$ cat config.mk
export PLATFORM = ihp-sg13g2
export DESIGN_NAME = seg7_step_decoder
export DESIGN_NICKNAME = d
export VERILOG_FILES = /design/src/rtl/seg7_step_decoder.sv
export SDC_FILE = /design/constraint.sdc
export NUM_CORES = 1
export LEC_CHECK = 0
export ABC_CLOCK_PERIOD_IN_PS = 1650
export BUFFER_PORTS_ARGS = -buffer_cell sg13g2_buf_4
export CAP_MARGIN = 40
export CORE_MARGIN = 24
export CORE_UTILIZATION = 35
export DETAILED_ROUTE_END_ITERATION = 7
export GPL_TIMING_DRIVEN = 0
export HOLD_SLACK_MARGIN = 0.15
export MAX_ROUTING_LAYER = Metal4
export PLACE_DENSITY = 0.56
export SLEW_MARGIN = 40
export SYNTH_ARGS = -nofsm -noshare
export SYNTH_HDL_FRONTEND = slang
export SYNTH_SLANG_ARGS = --single-unit
$ cat constraint.sdc
create_clock -name clk -period 1.65 [get_ports clk]
set_clock_uncertainty 0.05 [all_clocks]
set_input_delay 0.0825 -clock clk [delete_from_list [all_inputs] [get_ports clk]]
set_output_delay 0.0825 -clock clk [all_outputs]
set_load 0.01 [all_outputs]
$ cat src/rtl/seg7_step_decoder.sv
// Seven-segment stream observer: glitch filter, BCD decode, up/down/error step classification.
// Optional net step counter built when SEG7_NET_COUNT_EN is defined; otherwise o_net is tied to 0.
module seg7_step_decoder #(
  parameter int unsigned STABLE_CYCLES = 4
) (
  input  logic       clk,
  input  logic       rst,
  input  logic [6:0] i_seg,
  output logic [3:0] o_digit,
  output logic       o_valid,
  output logic       o_step_up,
  output logic       o_step_down,
  output logic       o_error,
  output logic       o_dir,
  output logic [7:0] o_net,
  output logic       dbg_state
);

  typedef enum logic {
    IDLE   = 1'b0,
    LOCKED = 1'b1
  } state_t;

  localparam logic [7:0] RUN_MAX  = 8'(STABLE_CYCLES);
  localparam logic [7:0] RUN_LAST = 8'(STABLE_CYCLES - 1);

  state_t     state_q, state_d;
  logic [6:0] samp_q, last_q;
  logic [7:0] run_q, run_d;
  logic       match, accept;
  logic       is_blank, is_legal;
  logic [3:0] dec;
  logic [3:0] next_up, next_dn;
  logic [3:0] digit_d;
  logic       valid_d, dir_d, up_d, down_d, err_d;

  // Stability filter: run counter saturates, so acceptance fires once per stable run.
  always_comb begin
    match  = (i_seg == samp_q);
    run_d  = 8'd0;
    if (match) begin
      run_d = (run_q < RUN_MAX) ? run_q + 8'd1 : run_q;
    end
    accept = match && (run_q == RUN_LAST) && (i_seg != last_q);
  end

  always_comb begin
    is_legal = 1'b1;
    dec      = 4'd0;
    case (i_seg)
      7'h3F: dec = 4'd0;
      7'h06: dec = 4'd1;
      7'h5B: dec = 4'd2;
      7'h4F: dec = 4'd3;
      7'h66: dec = 4'd4;
      7'h6D: dec = 4'd5;
      7'h7D: dec = 4'd6;
      7'h07: dec = 4'd7;
      7'h7F: dec = 4'd8;
      7'h6F: dec = 4'd9;
      default: is_legal = 1'b0;
    endcase
    is_blank = (i_seg == 7'h00);
  end

  assign next_up = (o_digit == 4'd9) ? 4'd0 : o_digit + 4'd1;
  assign next_dn = (o_digit == 4'd0) ? 4'd9 : o_digit - 4'd1;

  always_comb begin
    state_d = state_q;
    digit_d = o_digit;
    valid_d = o_valid;
    dir_d   = o_dir;
    up_d    = 1'b0;
    down_d  = 1'b0;
    err_d   = 1'b0;
    if (accept) begin
      if (is_blank) begin
        state_d = IDLE;
        valid_d = 1'b0;
      end else if (!is_legal) begin
        state_d = IDLE;
        valid_d = 1'b0;
        err_d   = 1'b1;
      end else if (state_q == IDLE) begin
        state_d = LOCKED;
        digit_d = dec;
        valid_d = 1'b1;
      end else begin
        digit_d = dec;
        if (dec == next_up) begin
          up_d  = 1'b1;
          dir_d = 1'b1;
        end else if (dec == next_dn) begin
          down_d = 1'b1;
          dir_d  = 1'b0;
        end else begin
          err_d = 1'b1;
        end
      end
    end
  end

  always_ff @(posedge clk) begin
    if (rst) begin
      state_q     <= IDLE;
      samp_q      <= 7'h00;
      last_q      <= 7'h00;
      run_q       <= 8'd0;
      o_digit     <= 4'd0;
      o_valid     <= 1'b0;
      o_dir       <= 1'b0;
      o_step_up   <= 1'b0;
      o_step_down <= 1'b0;
      o_error     <= 1'b0;
    end else begin
      state_q     <= state_d;
      samp_q      <= i_seg;
      run_q       <= run_d;
      o_digit     <= digit_d;
      o_valid     <= valid_d;
      o_dir       <= dir_d;
      o_step_up   <= up_d;
      o_step_down <= down_d;
      o_error     <= err_d;
      if (accept) begin
        last_q <= i_seg;
      end
    end
  end

  assign dbg_state = state_q;

`ifdef SEG7_NET_COUNT_EN
  logic [7:0] net_q;

  always_ff @(posedge clk) begin
    if (rst) begin
      net_q <= 8'd0;
    end else if (up_d) begin
      net_q <= net_q + 8'd1;
    end else if (down_d) begin
      net_q <= net_q - 8'd1;
    end
  end

  assign o_net = net_q;
`else
  assign o_net = 8'd0;
`endif

endmodule

$ cat ihp-sg13g2_excerpts/config.mk
# Excerpt of ihp-sg13g2/config.mk
# A value set with ?= is a default, which the design's own settings replace.
export DONT_USE_CELLS += \
sg13g2_lgcp_1 \
sg13g2_sighold \
sg13g2_slgcp_1 \
sg13g2_dfrbp_2
export IO_PLACER_V ?= Metal2
export IO_PLACER_H ?= Metal3
export MIN_ROUTING_LAYER    ?= Metal2
export MAX_ROUTING_LAYER    ?= Metal5
$ cat ihp-sg13g2_excerpts/tech.lef
# Excerpt of ihp-sg13g2/lef/sg13g2_tech.lef
LAYER Metal2
  TYPE ROUTING ;
  DIRECTION VERTICAL ;
  PITCH 0.48 ;
  WIDTH 0.20 ;
END Metal2
LAYER Metal3
  TYPE ROUTING ;
  DIRECTION HORIZONTAL ;
  PITCH 0.42 ;
  WIDTH 0.20 ;
END Metal3
LAYER Metal4
  TYPE ROUTING ;
  DIRECTION VERTICAL ;
  PITCH 0.48 ;
  WIDTH 0.20 ;
END Metal4
LAYER Metal5
  TYPE ROUTING ;
  DIRECTION HORIZONTAL ;
  PITCH 0.42 ;
  WIDTH 0.20 ;
END Metal5
# Excerpt of ihp-sg13g2/lef/sg13g2_stdcell.lef
SITE CoreSite
  CLASS CORE ;
  SIZE 0.48 BY 3.78 ;
END CoreSite
$ cat ihp-sg13g2_excerpts/setRC.tcl
# Excerpt of ihp-sg13g2/setRC.tcl
# kohm/um and pF/um, for estimates until the routed wires are extracted.
set_layer_rc -layer Metal2 -resistance 2.53519E-03 -capacitance 1.69121E-04
set_layer_rc -layer Metal3 -resistance 1.54329E-03 -capacitance 1.82832E-04
set_layer_rc -layer Metal4 -resistance 6.31424E-04 -capacitance 1.66454E-04
set_layer_rc -layer Metal5 -resistance 6.84051E-04 -capacitance 8.57431E-05
set_wire_rc -signal -resistance 2.07259E-03 -capacitance 1.73072E-04
set_wire_rc -clock -resistance 2.48603E-03 -capacitance 1.44812E-04
$ cat ihp-sg13g2_excerpts/cells.lib
/* Parts of the Liberty data used for synthesis and timing (excerpt, values as in the source).
   Cells: for some kinds of gate, the type with the most instances after synthesis (run 1). Some
   cells of the worst setup path after synthesis (run 1) are included. Some of that path's arcs have
   their delay table, in full. The other tables are samples, cut to their first index points.
   Everything else is left out. */
/* ihp-sg13g2/lib/sg13g2_stdcell_typ_1p20V_25C.lib */
library (sg13g2_stdcell_typ_1p20V_25C) {
  delay_model : table_lookup;
  capacitive_load_unit (1,pf);
  leakage_power_unit : "1pW";
  time_unit : "1ns";
  voltage_unit : "1V";
  input_threshold_pct_fall : 50;
  input_threshold_pct_rise : 50;
  nom_temperature : 25;
  nom_voltage : 1.2;
  output_threshold_pct_fall : 50;
  output_threshold_pct_rise : 50;
  slew_lower_threshold_pct_fall : 20;
  slew_lower_threshold_pct_rise : 20;
  slew_upper_threshold_pct_fall : 80;
  slew_upper_threshold_pct_rise : 80;
  operating_conditions (sg13g2_stdcell_typ_1p20V_25C) {
    process : 1;
    temperature : 25;
    voltage : 1.2;
  }
  power_lut_template (POWER_7x7ds1) {
    variable_1 : input_transition_time;
    variable_2 : total_output_net_capacitance;
  }
  lu_table_template (TIMING_DELAY_7x7ds1) {
    variable_1 : input_net_transition;
    variable_2 : total_output_net_capacitance;
  }
  power_lut_template (passive_POWER_7x1ds1) {
    variable_1 : input_transition_time;
  }
  cell (sg13g2_buf_1) {
    area : 7.2576;
    cell_leakage_power : 110.317;
    pin (X) {
      direction : "output";
      function : "A";
    }
    pin (A) {
      direction : "input";
      capacitance : 0.00226339;
    }
  }
  cell (sg13g2_dfrbpq_1) {
    area : 48.9888;
    cell_leakage_power : 510.516;
    pin (Q) {
      direction : "output";
      function : "IQ";
    }
    pin (CLK) {
      direction : "input";
      capacitance : 0.00276968;
      internal_power () {
        rise_power (passive_POWER_7x1ds1) {
          index_1 ("0.0186, 0.0966, 0.174");
          values ( \
            "0.0110468, 0.0106605, 0.0106869" \
          );
        }
      }
    }
    pin (D) {
      direction : "input";
      capacitance : 0.00141962;
    }
    pin (RESET_B) {
      direction : "input";
      capacitance : 0.00508666;
    }
    ff (IQ,IQN) {
      clear : "RESET_B'";
      clocked_on : "CLK";
      next_state : "D";
    }
  }
  cell (sg13g2_nand2_1) {
    area : 7.2576;
    cell_leakage_power : 81.2456;
    pin (Y) {
      direction : "output";
      function : "!(A*B)";
      internal_power () {
        related_pin : "B";
        rise_power (POWER_7x7ds1) {
          index_1 ("0.0186, 0.0966");
          index_2 ("0.001, 0.0234, 0.039");
          values ( \
            "0.00191815, 0.00206323, 0.00203896", \
            "0.00176814, 0.00192937, 0.00193448" \
          );
        }
      }
    }
    pin (A) {
      direction : "input";
      capacitance : 0.00288593;
    }
    pin (B) {
      direction : "input";
      capacitance : 0.00297812;
    }
  }
  cell (sg13g2_nor3_2) {
    area : 16.3296;
    pin (Y) {
      direction : "output";
      function : "!(A+B+C)";
      timing () {
        related_pin : "C";
        timing_sense : negative_unate;
        timing_type : combinational;
        cell_rise (TIMING_DELAY_7x7ds1) {
          index_1 ("0.0186, 0.0966, 0.174, 0.3294, 0.6408, 1.263, 2.5074");
          index_2 ("0.001, 0.0468, 0.078, 0.1296, 0.216, 0.36, 0.6");
          values ( \
            "0.0462979, 0.253526, 0.390759, 0.617562, 0.997037, 1.62928, 2.68308", \
            "0.0695274, 0.282839, 0.420789, 0.648393, 1.02916, 1.66096, 2.71514", \
            "0.0837911, 0.313448, 0.451341, 0.678827, 1.05892, 1.69223, 2.74592", \
            "0.103388, 0.372808, 0.514885, 0.74282, 1.1224, 1.75539, 2.80949", \
            "0.131708, 0.469908, 0.631673, 0.872589, 1.25616, 1.88833, 2.94145", \
            "0.171893, 0.606864, 0.806901, 1.08925, 1.50625, 2.1514, 3.20189", \
            "0.229713, 0.794729, 1.05377, 1.40776, 1.91268, 2.63493, 3.73142" \
          );
        }
      }
    }
    pin (A) {
      direction : "input";
      capacitance : 0.00575969;
    }
    pin (B) {
      direction : "input";
      capacitance : 0.0057518;
    }
    pin (C) {
      direction : "input";
      capacitance : 0.00557185;
    }
  }
  cell (sg13g2_or3_2) {
    area : 14.5152;
    pin (X) {
      direction : "output";
      function : "(A+B+C)";
      timing () {
        related_pin : "A";
        timing_sense : positive_unate;
        timing_type : combinational;
        cell_fall (TIMING_DELAY_7x7ds1) {
          index_1 ("0.0186, 0.0966, 0.174, 0.3294, 0.6408, 1.263, 2.5074");
          index_2 ("0.001, 0.0468, 0.078, 0.1296, 0.216, 0.36, 0.6");
          values ( \
            "0.167108, 0.257825, 0.298744, 0.360392, 0.458509, 0.61879, 0.885058", \
            "0.194383, 0.285691, 0.326609, 0.388146, 0.486433, 0.646721, 0.913006", \
            "0.214708, 0.30635, 0.347315, 0.409111, 0.50716, 0.66766, 0.933847", \
            "0.246853, 0.341083, 0.382763, 0.444765, 0.543171, 0.703945, 0.970135", \
            "0.293799, 0.39359, 0.436431, 0.499979, 0.59889, 0.759846, 1.02628", \
            "0.355296, 0.466998, 0.511612, 0.577817, 0.676934, 0.837591, 1.10472", \
            "0.433351, 0.563854, 0.615027, 0.684058, 0.786925, 0.950371, 1.21711" \
          );
        }
      }
    }
    pin (A) {
      direction : "input";
      capacitance : 0.00258569;
    }
    pin (B) {
      direction : "input";
      capacitance : 0.00252154;
    }
    pin (C) {
      direction : "input";
      capacitance : 0.00239671;
    }
  }
}
# Use of the excerpt's cells after synthesis (run 1)
# synth_cell_usage
lib_cell	count	total_area_um2
dfrbpq_1	32	1567.6
nand2_1	27	196.0
buf_1	15	108.9
nor3_2	2	32.7
or3_2	1	14.5
other types (31)	160	1781.6
total	237	3701.2

# Cell delays on the worst setup path before layout (run 1)
# No wires, ideal clock.
# synth_path_start
path_type	register to register
launch_clk_at_ns	0.0000
# synth_path_arcs
lib_cell	arc	edge_in_out	input_transition_ns	output_load_pF	arc_delay_ns
dfrbpq_1	CLK to Q	rise to fall	0.0000	0.0050	0.1552
xor2_1	B to X	fall to fall	0.0261	0.0058	0.0971
nor4_2	A to Y	fall to rise	0.0566	0.0031	0.1364
nand4_1	D to Y	rise to fall	0.0920	0.0203	0.2636
or3_2	A to X	fall to fall	0.2530	0.0131	0.2556
nor3_2	C to Y	fall to rise	0.0591	0.0182	0.1371
mux2_1	S to X	rise to fall	0.1520	0.0025	0.1916
and2_1	B to X	fall to fall	0.0358	0.0014	0.0704
# synth_path_end
t_arrival_ns	1.3071
required_ns	1.4833
path_slack_ns	0.1762

==> metrics.yaml, run 1 <==
sta:
  setup_viol: 0
  fmax_mhz: 645
  hold_viol: 0
  min_period_over_period_pct: 93.9
  fin_tns_setup_ps: 0
  drv_fanout: 0
  hold_ws_ps: 188
  layout_setup_ws_ps: 101
  slew_violations: 0
  relSlewSlack_pct: 80.3
  min_period_ps: 1550
  worst_slew_pin_slew_ps: 495
grt:
  track_usage_pct: 6.35
  grt_max_degree: 9
  antenna_found_initial: 0
  grt_pass1_vias: 1913
  grt_overflow_total: 0
  grt_pass1_wl_um: 11500
clock_tree:
  clk_pin_slew_ps: 40
  h-tree-depth: 3
  cts_tree: "done"
  numCtsBuffers: 9
  clk_path_buf_depth: 2
  clk_latency_ps: 220
  cts_sinks: 32
  cts_root_buffer: "buf_4"
hold_path:
  worstHoldPathType: "in -> reg"
power_and_ir_drop:
  power.density_nw_per_um2: 336
  ir_worst_vdd_uv: 6390
  power_uw: 1570
  p_leak_uw: 0.356
detailed_routing:
  wirelength_um: 7210
  drt-initial-drc-count: 90
  ant_nets: 0
  drc: 0
  firstDrtPassIters: 4
  vias: 1806
  avgViaCountPerCell: 5.44
  wire_per_inst_um: 21.7
synthesis:
  syn_inst: 237
  netlist_area_um2: 3700
  synth.top_cell.area_share_pct: 42.4
  synth-seq-cells: 32
  synth_warnings: 1
  synth_area_leaders: "dfrbpq_1 42%, nand2_1 5.3%, xnor2_1 4.3%"
  yosys.area.top_type: "dfrbpq_1"
  synth.most_common_cell: "dfrbpq_1"
  seq_area_frac_synth_pct: 42.4
  synth_top_flop_cell: "dfrbpq_1"
  syn_area_per_cell_um2: 15.6
  synth_common_cells: "32 x dfrbpq_1, 27 x nand2_1, 15 x buf_1, 15 x nor2_1, 12 x a21oi_1"
  synthDistinctLibCells: 36
final_layout:
  fillCellCount: 630
  seqCellArea_um2: 1570
  antenna_cells: 0
  area_growth_pct: 26.5
  multi_input_area_um2: 1830
  final_nets: 343
  drive_above_1_share_pct: 14.8
  final_util_pct: 46.4
setup_path:
  arrival_ps: 1570
  critPathKind: "in -> reg"
  critPathCaptureType: "flop"
  crit_required_ps: 1670
  cp-start-kind: "primary input"
  path_max_fanout: 8
die:
  n_tap_cell: 0
  die_h_um: 151
  die_area_um2: 22800
  rows: 26
  num_io_pins: 27
  design.core.area_um2: 10100
  die_w_um: 151
  initial_core_util_pct: 36.7
placement:
  dp_hpwl_um: 5450
  dp_slack_ps: -382
  gp_congestion: 0.608
  portBuffers: 15
run_status:
  status: "finished clean"
flow_run:
  maxCapViolations: 0
## repair_timing
action	4_1_cts	5_1_grt
gates resized for setup	1	5
endpoints found under the hold margin	20	1
endpoints found under the setup margin	17	10
hold buffers	7	1
pin swaps	2	5
setup buffers	3	8
## cells in the final DEF, fill, tap and decap left out, types with 9 or more instances in the layout
cell | Yosys | layout
nor2_1 | 15 | 14
nand2_1 | 27 | 27
a21oi_1 | 12 | 12
buf_1 | 15 | 33
nor3_1 | 10 | 10
dfrbpq_1 | 32 | 32
xor2_1 | 10 | 10
xnor2_1 | 11 | 11
tiehi | 1 | 32
buf_4 | 5 | 30
nor2b_1 | 10 | 10
nor4_1 | 11 | 9
## state kept, by name, indices dropped and copies added (netlist names)
register and flops:
o_error 1, run_q 8, o_digit 4, last_q 7
o_step_down 1, samp_q 7, o_step_up 1, o_dir 1
dbg_state 1, o_valid 1
## metal layers
layer	global-route usage (%)	vias to the layer above	wire, um
Metal1	-	986	-
Metal2	10.4	798	3640
Metal3	8.08	22	3500
Metal4	0	0	76
Metal5	-	-	0
## worst paths after layout
check | start | end | slack (ps) | cells after the start
setup / recovery | i_seg[0] | o_step_down | 100 | 10
hold / removal | i_seg[4] | samp_q[4] | 190 | 3
setup reg to reg | run_q[7] | o_digit[0] | 110 | 7
hold reg to reg | run_q[7] | run_q[7] | 230 | 1
## cell type report
type / count / area share [%]
buffer: 23 / 5.85
timing repair buffer: 48 / 11.7
tie: 40 / 6.20
sequential: 32 / 33.5
inverter: 8 / 0.930
clock buffer: 9 / 2.79
multi-input combinational: 172 / 39.0
## worst max-delay path, cell delays in order
cell	delay, ps
buf_4	80
buf_4	90
buf_1	150
and3_1	220
a22oi_1	170
or4_1	230
a21o_1	130
a221oi_1	210
nand2_1	100
nor4_1	120
## report_power, final
part | switching, uW | internal [uW]
registers | 2.13 | 1060
clock network | 186 | 199
logic | 67.5 | 63.2
## stage by stage
stage | instances | cell area (um2)
3_3_place_gp | 290 | 4190
4_1_cts | 323 | 4580
5_1_grt | 332 | 4680
6_report | 332 | 4680
3_5_place_dp | 304 | 4300
2_1_floorplan | 275 | 3980
## cells by family after synthesis
| group | count (synthesis) | share of synthesized area (%) |
|---|---|---|
| other | 2 | 0.392 |
| muxes | 4 | 1.96 |
| and+or+nand+nor | 115 | 29.2 |
| buffers and inverters | 31 | 8.58 |
| AOI/OAI and AO/OA | 32 | 9.31 |
| DFF | 32 | 42.4 |
| xor gates and xnor gates | 21 | 8.24 |
Note: power is estimated with default switching activity, not from simulation.
==> run 2, diff against run 1 <==
--- a/config.mk
+++ b/config.mk
@@ -14,7 +14,7 @@
 export GPL_TIMING_DRIVEN = 0
 export HOLD_SLACK_MARGIN = 0.15
 export MAX_ROUTING_LAYER = Metal4
-export PLACE_DENSITY = 0.56
+export PLACE_DENSITY = 0.52
 export SLEW_MARGIN = 40
 export SYNTH_ARGS = -nofsm -noshare
 export SYNTH_HDL_FRONTEND = slang
==> metrics.yaml, run 2 (synthesis results as in run 1) <==
detailed_routing:
  routed-wl-metal4_um: 102  # was 76 um
  ant_nets: 0  # unchanged
  firstDrtPassIters: 4  # unchanged
  drc: 0  # unchanged
  wirelength_um: 7040  # was 7210 um
  vias: 1796  # was 1806
  drt-initial-drc-count: 85  # was 90
  avgViaCountPerCell: 5.49  # was 5.44
  wire_per_inst_um: 21.5  # was 21.7 um
  wl_metal2_um: 3400  # was 3640 um
  wl_metal3_um: 3540  # was 3500 um
final_layout:
  reg_top3: "run_q: 8 flops, last_q: 7 flops, samp_q: 7 flops"  # unchanged
  largest_reg_flops: 8  # unchanged
  fillCellCount: 650  # was 630
  drive_above_1_share_pct: 15.0  # was 14.8%
  antenna_cells: 0  # unchanged
  finalNonFillerCells: 327  # was 332
  final_cell_mix: "32 x dfrbpq_1, 32 x tiehi, 30 x buf_4"  # was 33 x buf_1, 32 x dfrbpq_1, 32 x tiehi
  final_nets: 338  # was 343
  top_register: "run_q"  # unchanged
  area_growth_pct: 25.7  # was 26.5%
clock_tree:
  numCtsBuffers: 9  # unchanged
  cts_root_buffer: "buf_4"  # unchanged
  clk_pin_slew_ps: 40  # about the same
  clk_latency_ps: 220  # about the same
  h-tree-depth: 3  # unchanged
  clk_path_buf_depth: 2  # unchanged
  cts_sinks: 32  # unchanged
  cts_tree: "done"  # unchanged
setup_path:
  r2r_start: "o_digit[2]"  # was run_q[7]
  path_max_fanout: 8  # unchanged
  critPathCaptureType: "flop"  # unchanged
  critPathKind: "reg -> reg"  # was in -> reg
  reg2reg_slack_ps: 110  # about the same
  r2r-end: "o_step_down"  # was o_digit[0]
  reg2reg_depth: 8  # was 7
  arrival_ps: 1560  # was 1570 ps
  crit_required_ps: 1670  # about the same
  cp-start-kind: "flop"  # was primary input
die:
  rows: 26  # unchanged
  num_io_pins: 27  # unchanged
  die_h_um: 151  # unchanged
  design.core.area_um2: 10100  # unchanged
  n_tap_cell: 0  # unchanged
  die_area_um2: 22800  # unchanged
  die_w_um: 151  # unchanged
  initial_core_util_pct: 36.7  # unchanged
placement:
  dp_slack_ps: -420  # was -382 ps
  gp_congestion: 0.589  # was 0.608
  numPlacedInstances: 304  # unchanged
  portBuffers: 15  # unchanged
  dp_hpwl_um: 5360  # was 5450 um
power_and_ir_drop:
  power_uw: 1570  # about the same
  ir_worst_vdd_uv: 2620  # was 6390 uV
  p_leak_uw: 0.354  # was 0.356 uW
  power.density_nw_per_um2: 337  # was 336 nW/um2
run_status:
  status: "finished clean"  # unchanged
sta:
  setup_viol: 0  # unchanged
  drv_fanout: 0  # unchanged
  slew_violations: 0  # unchanged
  min_period_ps: 1540  # was 1550 ps
  fin_tns_setup_ps: 0  # unchanged
  relSlewSlack_pct: 80.6  # was 80.3%
  worst_slew_pin_slew_ps: 487  # was 495 ps
  rsz0062_at_grt: "true"
  layout_setup_ws_ps: 111  # was 101 ps
  fmax_mhz: 650  # was 645 MHz
  min_period_over_period_pct: 93.3  # was 93.9%
  hold_viol: 0  # unchanged
hold_path:
  whs_path_depth: 3  # unchanged
  hold_path.startpoint: "i_seg[4]"  # unchanged
  worstHoldPathType: "in -> reg"  # unchanged
  whs_endpoint: "samp_q[4]"  # unchanged
grt:
  grt_pass1_vias: 1881  # was 1913
  grt_overflow_total: 0  # unchanged
  track_usage_pct: 6.17  # was 6.35%
  grt_max_degree: 9  # unchanged
  grt_pass1_wl_um: 11100  # was 11500 um
  antenna_found_initial: 0  # unchanged
flow_run:
  maxCapViolations: 0  # unchanged
==> run 2: changes by cell type in the layout (fill, tap and decap cells not counted) <==
| cell | delta |
|---|---|
| nor2_1 | +1 |
| nor4_2 | +1 |
| nor2_2 | -1 |
| buf_1 | -5 |
| nor4_1 | -1 |
==> run 2: area by class of cell <==
class / count / area [um2] / share of cell area, %
sequential: 32 / 1570 / 33.7
clock buffer: 9 / 131 / 2.81
buffer: 23 / 274 / 5.89
timing repair buffer: 43 / 512 / 11.0
inverter: 8 / 43.5 / 0.936
multi-input combinational: 172 / 1830 / 39.4
tie: 40 / 290 / 6.24
==> run 2: worst max-delay path, cell delays in order (launching register included) <==
cell and delay [ps]:
dfrbpq_1 210, buf_1 100, buf_1 180, nand4_1 170, o21ai_1 70, a221oi_1 90, nor4_1 280, nand2_1 100
nor4_1 120
==> run 2: report_power, final <==
part / switching [uW] / internal (uW)
Sequential: 2.01 / 1060
Clock: 183 / 199
Combinational: 67.4 / 62.2
Total: 252 / 1320
==> run 2: through the flow <==
| step | utilization (%) | instance area, um2 | hold WS (ps) |
|---|---|---|---|
| final | 46.1 | 4650 | 193 |
| after global placement | 41.6 | 4190 | 204 |
| after CTS | 45.4 | 4580 | 164 |
| after floorplan | - | 3980 | 126 |
| after global routing | 46.1 | 4650 | 191 |
| after detailed placement | 42.6 | 4300 | 215 |
==> run 2: repair_timing <==
item | 4_1_cts | 5_1_grt
hold endpoints to repair | 20 | 1
setup buffers | 3 | 3
hold buffers | 7 | 1
resized for setup | 1 | 6
setup endpoints to repair | 17 | 8
pin swaps | 2 | 3
==> run 2: how the worst max path moves through the flow <==
stage | endpoint | startpoint | slack [ps] | depth (start not counted)
2_1_floorplan | o_digit[0] | samp_q[3] | 180 | 7
6_report | o_step_down | o_digit[2] | 110 | 8
4_1_cts | o_step_down | i_seg[3] | 2 | 10
3_5_place_dp | o_step_up | i_seg[3] | -420 | 11
3_3_place_gp | o_step_down | i_seg[3] | -240 | 9
5_1_grt | o_step_up | i_seg[3] | -50 | 11
==> run 2: metal layers <==
| metal | vias up | track usage [%] | part of all wire, % |
|---|---|---|---|
| Metal4 | 0 | 0 | 1.4 |
| Metal1 | 976 | - | - |
| Metal2 | 798 | 9.84 | 48 |
| Metal5 | - | - | 0 |
| Metal3 | 22 | 8.10 | 50 |
==> run 3, diff against run 2 <==
--- a/config.mk
+++ b/config.mk
@@ -5,6 +5,7 @@
 export SDC_FILE = /design/constraint.sdc
 export NUM_CORES = 1
 export LEC_CHECK = 0
+export ABC_AREA = 1
 export ABC_CLOCK_PERIOD_IN_PS = 1650
 export BUFFER_PORTS_ARGS = -buffer_cell sg13g2_buf_4
 export CAP_MARGIN = 40
==> metrics.yaml, run 3 <==
run_status:
  status: "finished clean"  # unchanged
die:
  die_w_um: 146  # was 151 um
  rows: 25  # was 26
  num_io_pins: 27  # unchanged
  initial_core_util_pct: 36.5  # was 36.7%
  n_tap_cell: 0  # unchanged
  die_h_um: 146  # was 151 um
  die_area_um2: 21400  # was 22800 um2
  design.core.area_um2: 9250  # was 10100 um2
final_layout:
  top_register: "run_q"  # unchanged
  final_common_cell: "nand2_1"
  area_growth_pct: 25.4  # was 25.7%
  largest_reg_flops: 8  # unchanged
  antenna_cells: 0  # unchanged
  final_nets: 327  # was 338
  drive_above_1_share_pct: 13.6  # was 15.0%
  reg_top3: "run_q: 8 flops, last_q: 7 flops, samp_q: 7 flops"  # unchanged
  final_cell_mix: "39 x nand2_1, 32 x dfrbpq_1, 32 x tiehi"  # was 32 x dfrbpq_1, 32 x tiehi, 30 x buf_4
  finalNonFillerCells: 316  # was 327
clock_tree:
  cts_root_buffer: "buf_4"  # unchanged
  clk_latency_ps: 230  # was 220 ps
  clk_pin_slew_ps: 40  # about the same
  h-tree-depth: 3  # unchanged
  cts_sinks: 32  # unchanged
  clk_path_buf_depth: 2  # unchanged
  numCtsBuffers: 9  # unchanged
  cts_tree: "done"  # unchanged
synthesis:
  synth_warnings: 1  # unchanged
  syn_inst: 239  # was 237
  netlist_area_um2: 3380  # was 3700 um2
  synth_area_leaders: "dfrbpq_1 46%, nand2_1 8.6%, nor2_1 6.0%"  # was dfrbpq_1 42%, nand2_1 5.3%, xnor2_1 4.3%
  synth_common_cells: "40 x nand2_1, 32 x dfrbpq_1, 28 x nor2_1"  # was 32 x dfrbpq_1, 27 x nand2_1, 15 x buf_1, 15 x nor2_1, 12 x a21oi_1
  synth.most_common_cell: "nand2_1"  # was dfrbpq_1
  syn_area_per_cell_um2: 14.1  # was 15.6 um2
  synthDistinctLibCells: 24  # was 36
  synth-seq-cells: 32  # unchanged
  seq_area_frac_synth_pct: 46.4  # was 42.4%
  synth_top_flop_cell: "dfrbpq_1"  # unchanged
  yosys.area.top_type: "dfrbpq_1"  # unchanged
  synth.top_cell.area_share_pct: 46.4  # was 42.4%
grt:
  grt_pass1_wl_um: 9840  # was 11100 um
  grt_pass1_vias: 1654  # was 1881
  grt_overflow_total: 0  # unchanged
  track_usage_pct: 5.88  # was 6.17%
  antenna_found_initial: 0  # unchanged
  grt_max_degree: 9  # unchanged
detailed_routing:
  wire_per_inst_um: 19.1  # was 21.5 um
  wl_metal2_um: 3130  # was 3400 um
  routed-wl-metal4_um: 73  # was 102 um
  drt-initial-drc-count: 60  # was 85
  vias: 1522  # was 1796
  wl_metal3_um: 2830  # was 3540 um
  drc: 0  # unchanged
  ant_nets: 0  # unchanged
  firstDrtPassIters: 4  # unchanged
  wirelength_um: 6030  # was 7040 um
  avgViaCountPerCell: 4.82  # was 5.49
placement:
  dp_hpwl_um: 4760  # was 5360 um
  numPlacedInstances: 297  # was 304
  portBuffers: 16  # was 15
  gp_congestion: 0.597  # was 0.589
sta:
  drv_fanout: 0  # unchanged
  min_period_over_period_pct: 93.2  # was 93.3%
  fmax_mhz: 651  # was 650 MHz
  relSlewSlack_pct: 92.0  # was 80.6%
  setup_viol: 0  # unchanged
  slew_violations: 0  # unchanged
  rsz0062_at_grt: "false"  # was true
  worst_slew_pin_slew_ps: 201  # was 487 ps
  min_period_ps: 1540  # about the same
  hold_viol: 0  # unchanged
  fin_tns_setup_ps: 0  # unchanged
setup_path:
  critPathKind: "in -> reg"  # was reg -> reg
  cp_top_family: "simple AND/OR/NAND/NOR gates"  # unchanged
  crit_required_ps: 1700  # was 1670 ps
  arrival_ps: 1590  # was 1560 ps
  critPathCaptureType: "flop"  # unchanged
  cp_slowest_cell: "dlygate4sd3_1"  # was nor4_1
  reg2reg_depth: 12  # was 8
  cp-start-kind: "primary input"  # was flop
  cp_num_cells: 13  # was 8
  path_cells: "dlygate4sd3_1 > buf_8 > xnor2_1 > nand2_1 > nor3_2 > nand3_1 > nor2b_2 > buf_8 > buf_8 > nand3_1 > nor2_2 > nand3_1 > nand2_1"  # was buf_1 > buf_1 > nand4_1 > o21ai_1 > a221oi_1 > nor4_1 > nand2_1 > nor4_1
  slowest_delay_ps: 380  # was 280 ps
  timing.critical_path.buf_inv: 4  # was 2
  path_max_fanout: 8  # unchanged
power_and_ir_drop:
  p_leak_uw: 0.328  # was 0.354 uW
  ir_worst_vdd_uv: 3020  # was 2620 uV
  power.density_nw_per_um2: 364  # was 337 nW/um2
  power_uw: 1540  # was 1570 uW
hold_path:
  whs_path_depth: 5  # was 3
  worstHoldPathType: "in -> reg"  # unchanged
flow_run:
  maxCapViolations: 0  # unchanged
==> run 3: changes by cell type in the layout (fill, tap and decap cells not counted), sizes merged, moves of 8 or more <==
| cell | delta |
|---|---|
| nand3 | +12 |
| nor2 | +16 |
| o21ai | +8 |
| nor4 | -12 |
| buf | -23 |
| inv | +18 |
| nand2 | +12 |
==> run 3: worst paths after layout <==
| check | end | start | slack, ps |
|---|---|---|---|
| hold / removal | o_digit[3] | i_seg[5] | 180 |
| hold reg to reg | run_q[7] | run_q[7] | 230 |
| setup reg to reg | o_dir | run_q[3] | 200 |
| setup / recovery | o_dir | i_seg[4] | 110 |
==> run 3: through the flow <==
step / worst slack [ps] / instance area (um2) / hold WS, ps / utilization [%]
final: 113 / 4230 / 181 / 45.7
after global routing: 13.3 / 4230 / 187 / 45.7
after CTS: 9.74 / 4180 / 172 / 45.2
after detailed placement: -145 / 3910 / 208 / 42.3
after global placement: 224 / 3880 / 216 / 42.0
after floorplan: 406 / 3650 / 124 / -
==> run 3: cell families after synthesis <==
family / count (synthesis) / synth area share (%)
AOI/OAI and AO/OA: 31 / 8.33
xor gates and xnor gates: 18 / 7.74
buffers and inverters: 39 / 8.01
DFF: 32 / 46.4
other: 2 / 0.430
and+or+nand+nor: 117 / 29.1
==> run 3: layout make-up <==
cell class / instances / area, um2
Buffer: 13 / 129
Clock buffer: 9 / 131
Timing Repair Buffer: 30 / 432
Fill cell: 595 / 5020
Sequential cell: 32 / 1570
Tie cell: 40 / 290
Multi-Input combinational cell: 166 / 1540
Inverter: 26 / 142
==> run 3: repair_timing <==
action	4_1_cts	5_1_grt
cloned	0	0
pin swaps	0	5
setup buffers	0	2
resized for setup	2	7
hold buffers	8	0
setup endpoints to repair	10	14
endpoints found under the hold margin	16	0
==> run 3: metal layers <==
| metal | share of wire (%) | vias up | global-route usage [%] |
|---|---|---|---|
| Metal4 | 1.2 | 0 | 0 |
| Metal5 | 0 | - | - |
| Metal2 | 52 | 617 | 9.88 |
| Metal3 | 47 | 15 | 7.32 |
| Metal1 | - | 890 | - |
==> run 3: power breakdown <==
group          switching [uW]  internal (uW)
Clock                     181            199
Sequential               1.91           1060
Combinational            57.9           43.3
==> run 3: worst register-to-register path: stages, from the launching register on <==
cell      delay (ps)
dfrbpq_1         180
nor2_2            60
nand4_1          100
buf_2            110
nor2_2            90
nand3_1          100
nor2b_2           70
buf_8             80
buf_8             80
nand3_1          150
nor2_2           110
nand3_1          110
nand2_1           60
